$ cat src/rtl/mwadd_pkg.sv
// mwadd_pkg: shared FSM state type and default geometry for the multi-word adder sequencer.
package mwadd_pkg;
  localparam int CHUNK_W = 64;
  localparam int N_CHUNKS_DEF = 4;
  localparam int HOLD_DEF = 2;
  typedef enum logic [1:0] {IDLE, RUN, DONE} state_e;
endpackage

$ cat src/rtl/mwadd_chunk_ctr.sv
// mwadd_chunk_ctr: chunk index k and hold-phase counter c for the sequencer.
module mwadd_chunk_ctr
  import mwadd_pkg::*;
#(
  parameter int N_CHUNKS = N_CHUNKS_DEF,
  parameter int HOLD = HOLD_DEF,
  parameter int KW = 2,
  parameter int CW = 2
) (
  input  logic          clk,
  input  logic          rst,
  input  logic          clr,
  input  logic          en,
  output logic [KW-1:0] k,
  output logic [CW-1:0] c,
  output logic          last_phase,
  output logic          last_chunk
);
  logic [KW-1:0] k_q, k_d;
  logic [CW-1:0] c_q, c_d;
  always_comb begin
    k_d = clr ? '0 : (en && last_phase) ? k_q + KW'(1) : k_q;
    c_d = (clr || (en && last_phase)) ? '0 : en ? c_q + CW'(1) : c_q;
  end
  always_ff @(posedge clk or posedge rst) begin
    if (rst) begin
      k_q <= '0;
      c_q <= '0;
    end else begin
      k_q <= k_d;
      c_q <= c_d;
    end
  end
  assign k = k_q;
  assign c = c_q;
  assign last_phase = c_q == CW'(HOLD);
  assign last_chunk = k_q == KW'(N_CHUNKS - 1);
endmodule

$ cat src/rtl/mwadd_seq.sv
// mwadd_seq: sequences a wide add through an external registered 64-bit adder, one chunk per HOLD+1 cycles.
// Define MWADD_SUB_EN to add the op_sub input (a - b via inverted b and forced carry-in).
module mwadd_seq
  import mwadd_pkg::*;
#(
  parameter int N_CHUNKS = N_CHUNKS_DEF,
  parameter int HOLD = HOLD_DEF
) (
  input  logic                          clk,
  input  logic                          rst,
  input  logic                          in_valid,
  output logic                          in_ready,
  input  logic [CHUNK_W*N_CHUNKS-1:0]   op_a,
  input  logic [CHUNK_W*N_CHUNKS-1:0]   op_b,
  input  logic                          op_cin,
`ifdef MWADD_SUB_EN
  input  logic                          op_sub,
`endif
  output logic [CHUNK_W-1:0]            add_a,
  output logic [CHUNK_W-1:0]            add_b,
  output logic                          add_cin,
  input  logic [CHUNK_W-1:0]            add_sum,
  input  logic                          add_cout,
  output logic                          out_valid,
  input  logic                          out_ready,
  output logic [CHUNK_W*N_CHUNKS-1:0]   out_sum,
  output logic                          out_cout
);
  localparam int W = CHUNK_W * N_CHUNKS;
  localparam int KW = N_CHUNKS > 1 ? $clog2(N_CHUNKS) : 1;
  localparam int CW = HOLD > 0 ? $clog2(HOLD + 1) : 1;
  state_e state_q, state_d;
  logic [W-1:0] a_q, a_d, b_q, b_d, sum_q, sum_d;
  logic cin_q, cin_d, sub_q, sub_d, carry_q, carry_d, cout_q, cout_d;
  logic [KW-1:0] k;
  logic [CW-1:0] c;
  logic last_phase, last_chunk, accept, run, capture;
  assign accept = in_valid && state_q == IDLE;
  assign run = state_q == RUN;
  assign capture = run && last_phase && c == CW'(HOLD);
  mwadd_chunk_ctr #(.N_CHUNKS(N_CHUNKS), .HOLD(HOLD), .KW(KW), .CW(CW)) u_ctr (
    .clk(clk), .rst(rst), .clr(accept), .en(run),
    .k(k), .c(c), .last_phase(last_phase), .last_chunk(last_chunk)
  );
  always_comb begin
    state_d = state_q;
    a_d = a_q;
    b_d = b_q;
    cin_d = cin_q;
    sub_d = sub_q;
    sum_d = sum_q;
    carry_d = carry_q;
    cout_d = cout_q;
    if (accept) begin
      state_d = RUN;
      a_d = op_a;
      b_d = op_b;
      cin_d = op_cin;
`ifdef MWADD_SUB_EN
      sub_d = op_sub;
`endif
    end
    if (capture) begin
      sum_d[k*CHUNK_W +: CHUNK_W] = add_sum;
      carry_d = add_cout;
      if (last_chunk) begin
        cout_d = add_cout;
        state_d = DONE;
      end
    end
    if (state_q == DONE && out_ready) state_d = IDLE;
  end
  always_ff @(posedge clk or posedge rst) begin
    if (rst) begin
      state_q <= IDLE;
      a_q <= '0;
      b_q <= '0;
      cin_q <= 1'b0;
      sub_q <= 1'b0;
      sum_q <= '0;
      carry_q <= 1'b0;
      cout_q <= 1'b0;
    end else begin
      state_q <= state_d;
      a_q <= a_d;
      b_q <= b_d;
      cin_q <= cin_d;
      sub_q <= sub_d;
      sum_q <= sum_d;
      carry_q <= carry_d;
      cout_q <= cout_d;
    end
  end
  // chunk 0 takes the wide carry-in (forced to 1 when subtracting), later chunks the previous carry
  assign add_a = run ? a_q[k*CHUNK_W +: CHUNK_W] : '0;
  assign add_b = run ? b_q[k*CHUNK_W +: CHUNK_W] ^ {CHUNK_W{sub_q}} : '0;
  assign add_cin = run ? (k == '0 ? (cin_q | sub_q) : carry_q) : 1'b0;
  assign in_ready = state_q == IDLE;
  assign out_valid = state_q == DONE;
  assign out_sum = sum_q;
  assign out_cout = cout_q;
endmodule

$ cat config.mk
export PLATFORM = ihp-sg13g2
export DESIGN_NAME = mwadd_seq
export DESIGN_NICKNAME = d
export VERILOG_FILES = /design/src/rtl/mwadd_pkg.sv /design/src/rtl/mwadd_chunk_ctr.sv /design/src/rtl/mwadd_seq.sv
export SDC_FILE = /design/constraint.sdc
export NUM_CORES = 2
export LEC_CHECK = 0
export BUFFER_PORTS_ARGS = -buffer_cell sg13g2_buf_4
export CAP_MARGIN = 20
export CORE_MARGIN = 22
export CORE_UTILIZATION = 48
export CTS_CLUSTER_DIAMETER = 200
export CTS_CLUSTER_SIZE = 4
export DETAILED_ROUTE_END_ITERATION = 6
export GPL_TIMING_DRIVEN = 0
export PLACE_DENSITY = 0.78
export SYNTH_ARGS = -nofsm -noshare
export SYNTH_HDL_FRONTEND = slang
export SYNTH_SLANG_ARGS = --single-unit
$ cat constraint.sdc
create_clock -name clk -period 19.33 [get_ports clk]
set_input_delay 5.799 -clock clk [delete_from_list [all_inputs] [get_ports clk]]
set_output_delay 5.799 -clock clk [all_outputs]
set_load 0.02 [all_outputs]
==> flow_summary.yaml <==
logic_synthesis:
  synth_compound_area_share_pct: 0.150
  synth_cells: 1977
  synth_top_cell_by_area: "dfrbpq_1"
  synth_top_area_share_pct: 60.7
  synth_nets: 2559
  synth-seq-cells: 777
  netlist_area_mm2: 0.0627
  synth_mux_area_share_pct: 30.1
  ys_seq_area_share_pct: 60.7
  synth.area.top_cells: "dfrbpq_1 61%, mux2_1 22%, mux4_1 7.8%"
  synth_xor_area_share_pct: 0
  avgSynthCellArea_um2: 31.7
  yosys_warnings: 1
  synthSimpleGateAreaFrac_pct: 2.24
  synth.distinct_cells: 21
  synth_comb_area_leader: "multiplexers"
setup_path:
  critPathBufInv: 7
  critPathMaxFanout: 8
  critical_path_arrival_ns: 2.23
  cp_cell_sequence: "buf_8 > nor2b_1 > buf_1 > buf_2 > buf_1 > buf_2 > buf_1 > and2_1 > buf_4"
  critPathMostFrequentCell: "buf_1"
  startpoint_type: "register"
  timing.rr.start: "state_q[1]"
  end_kind: "primary output"
  cp_top_family: "buffers and inverters"
  crit_slowest_cell: "buf_1"
  cp-startpoint: "state_q[0]"
  cp_data_required_time_ns: 13.53
  r2r_setup_slack_ns: 17.02
  cpPeakStageDelay_ns: 0.38
  critical_path_class: "reg -> out"
timing:
  slew_viol_final: 0
  relSlewSlack_pct: 72.9
  holdWs_ns: 0.313
  period_share_pct: 41.5
  skew_ns: 0.0130
  hold_violations: 0
  fin_crit_ns: 8.03
  rsz0062_at_grt: "no"
  drv_fanout: 1
  max_freq_ghz: 0.125
  finalSetupViolations: 0
  worst_pin_slew_ns: 0.679
  tns_ns: 0
final_layout:
  design_area_mm2: 0.0899
  drive_gt1_share_pct: 39.3
  layout.nets: 4032
  antenna_cells: 0
  syn_to_final_growth_pct: 43.3
hold_path:
  min_from: "a_q[16]"
  min_path_type: "reg -> reg"
power_and_ir_drop:
  seqPwrFrac_pct: 40.8
  p_total_mw: 8.74
  leakagePower_nw: 3630
  powerDensity_mw_per_mm2: 97.3
  power.share.clock_pct: 28.9
  switchingPower_mw: 2.11
  switching_share_pct: 24.2
  combPwrFrac_pct: 30.2
  ir_worst_vdd_uv: 1100
  p_int_mw: 6.63
placed_design:
  gp_congestion: 0.657
  port-buffer-count: 969
  dpl_cell_area_mm2: 0.0787
  dp_hpwl_um: 149000
routing:
  drt-vias-per-instance: 6.80
  drt_iter0_drc: 1334
  vias: 23483
  dr.pass1.iters: 7
  ant_nets: 0
  wl_per_cell_um: 53.9
  postRouteWirelength_um: 186000
  drc: 0
global_routing:
  grt_pass1_wl_um: 255000
  top_usage_layer: "Metal2"
  gr-usage-all-layers_pct: 14.3
  grt_use_metal4_pct: 0.720
  globalRoutemetal2Util_pct: 35.0
  grt_pass1_vias: 25426
  metal3_usage_pct: 22.9
  grt_overflow: 0
  grt_start_max_net_pins: 17
  antenna_found_initial: 0
clock_network:
  numClockSinks: 777
  cts_setup_buffers: 0
  tritoncts: "built"
  htreeDepth: 5
  path_clk_slew_ns: 0.02
  insertion_delay_ns: 0.42
  cts_repair_resize_count: 0
  cts_root_buffer: "buf_16"
  cts_hold_buffers: 0
  cts_buffers: 244
  clockBufferDepth: 4
flow_run:
  maxCapViolCount: 0
run_status:
  status: "finished with violations"
  violations: "fanout limit"
floorplan:
  die-area_mm2: 0.164
  die_x_um: 406
  die_y_um: 406
  start_util_pct: 48.4
  core_area_mm2: 0.130
  nWellTaps: 0
  io_pins: 970
  rows: 95
==> cells in the final DEF (no fill, tap or decap) <==
cell and count:
a21o_1 1, a21oi_1 6, and2_1 129, buf_1 261, buf_16 321, buf_2 27
buf_4 987, buf_8 17, dfrbpq_1 777, inv_1 4, inv_2 1, mux2_1 771
mux4_1 128, nand2_1 4, nand2b_1 2, nand3b_1 3, nor2_1 2, nor2b_1 2
nor3_2 2, nor4_2 2, o21ai_1 3, or3_1 3
==> path summary, 6_finish.rpt <==
kind / endpoint / cells after the start
max: add_b[7] / 9
min: a_q[16] / 1
max reg2reg: out_sum[56] / 10
min reg2reg: a_q[16] / 1
max in group asynchronous: out_sum[197] / 7
min in group asynchronous: a_q[7] / 3
==> power by group through the flow <==
stage	registers (mW)	clock network, mW	logic [mW]
final	3.57	2.53	2.64
after global routing	3.62	2.59	2.77
after CTS	3.56	2.52	2.65
after detailed placement	3.56	0	2.62
after global placement	3.70	0	2.53
after floorplan	3.72	0	1.39
==> flip-flops by register name (all words and copies together) (netlist names) <==
signal and flops:
state_q 2, u_ctr.c 2, cin_q 1, carry_q 1
u_ctr.k 2, b_q 256, out_sum 256, a_q 256
out_cout 1
==> cell usage after synthesis <==
master    number
nand2b_1       2
nand2_1        4
buf_8         17
mux2_1       771
buf_4         18
nor4_2         2
buf_16        74
or3_1          3
buf_2         27
inv_1          3
nor2_1         2
o21ai_1        3
and2_1       129
nor3_2         2
a21o_1         1
buf_1          3
dfrbpq_1     777
nand3b_1       3
nor2b_1        2
mux4_1       128
a21oi_1        6
==> final cells by class <==
type	instances	area [um^2]
sequential	777	38100
timing repair buffer	1227	15900
clock buffer	247	11200
clock inverter	2	12.7
fill	4837	39700
buffer	139	4290
multi-input combinational	1058	20400
inverter	3	16.3
==> per-stage QoR <==
| step | instances | setup WS, ns | utilization [%] |
|---|---|---|---|
| final | 3453 | 11.30 | 69.3 |
| after CTS | 3453 | 11.13 | 69.3 |
| after global routing | 3453 | 10.98 | 69.3 |
| after detailed placement | 3204 | 11.66 | 60.7 |
| after floorplan | 1977 | 0.303 | - |
| after global placement | 2946 | -3.95 | 59.2 |
==> routing by layer <==
layer | up-vias | part of all wire (%) | routed length (um)
Metal1 | 10997 | - | -
Metal5 | - | 0.11 | 209
Metal2 | 11948 | 53 | 97900
Metal4 | 12 | 2.7 | 4980
Metal3 | 526 | 45 | 83100
==> worst register-to-register path: stages (launching register included) <==
cell      delay, ns
dfrbpq_1       0.18
buf_8          0.08
nand3b_1       0.10
buf_4          0.09
buf_1          0.15
nor4_2         0.15
buf_8          0.13
buf_1          0.52
buf_16         0.22
buf_1          0.33
mux2_1         0.25
==> logic make-up (layout without fill, tap and decap cells) <==
kind of cell	Yosys count	count (layout)
compound gates	10	10
flops	777	777
buf+inv	142	1618
simple gates	149	149
mux	899	899
Note: power is estimated with default switching activity, not from simulation.
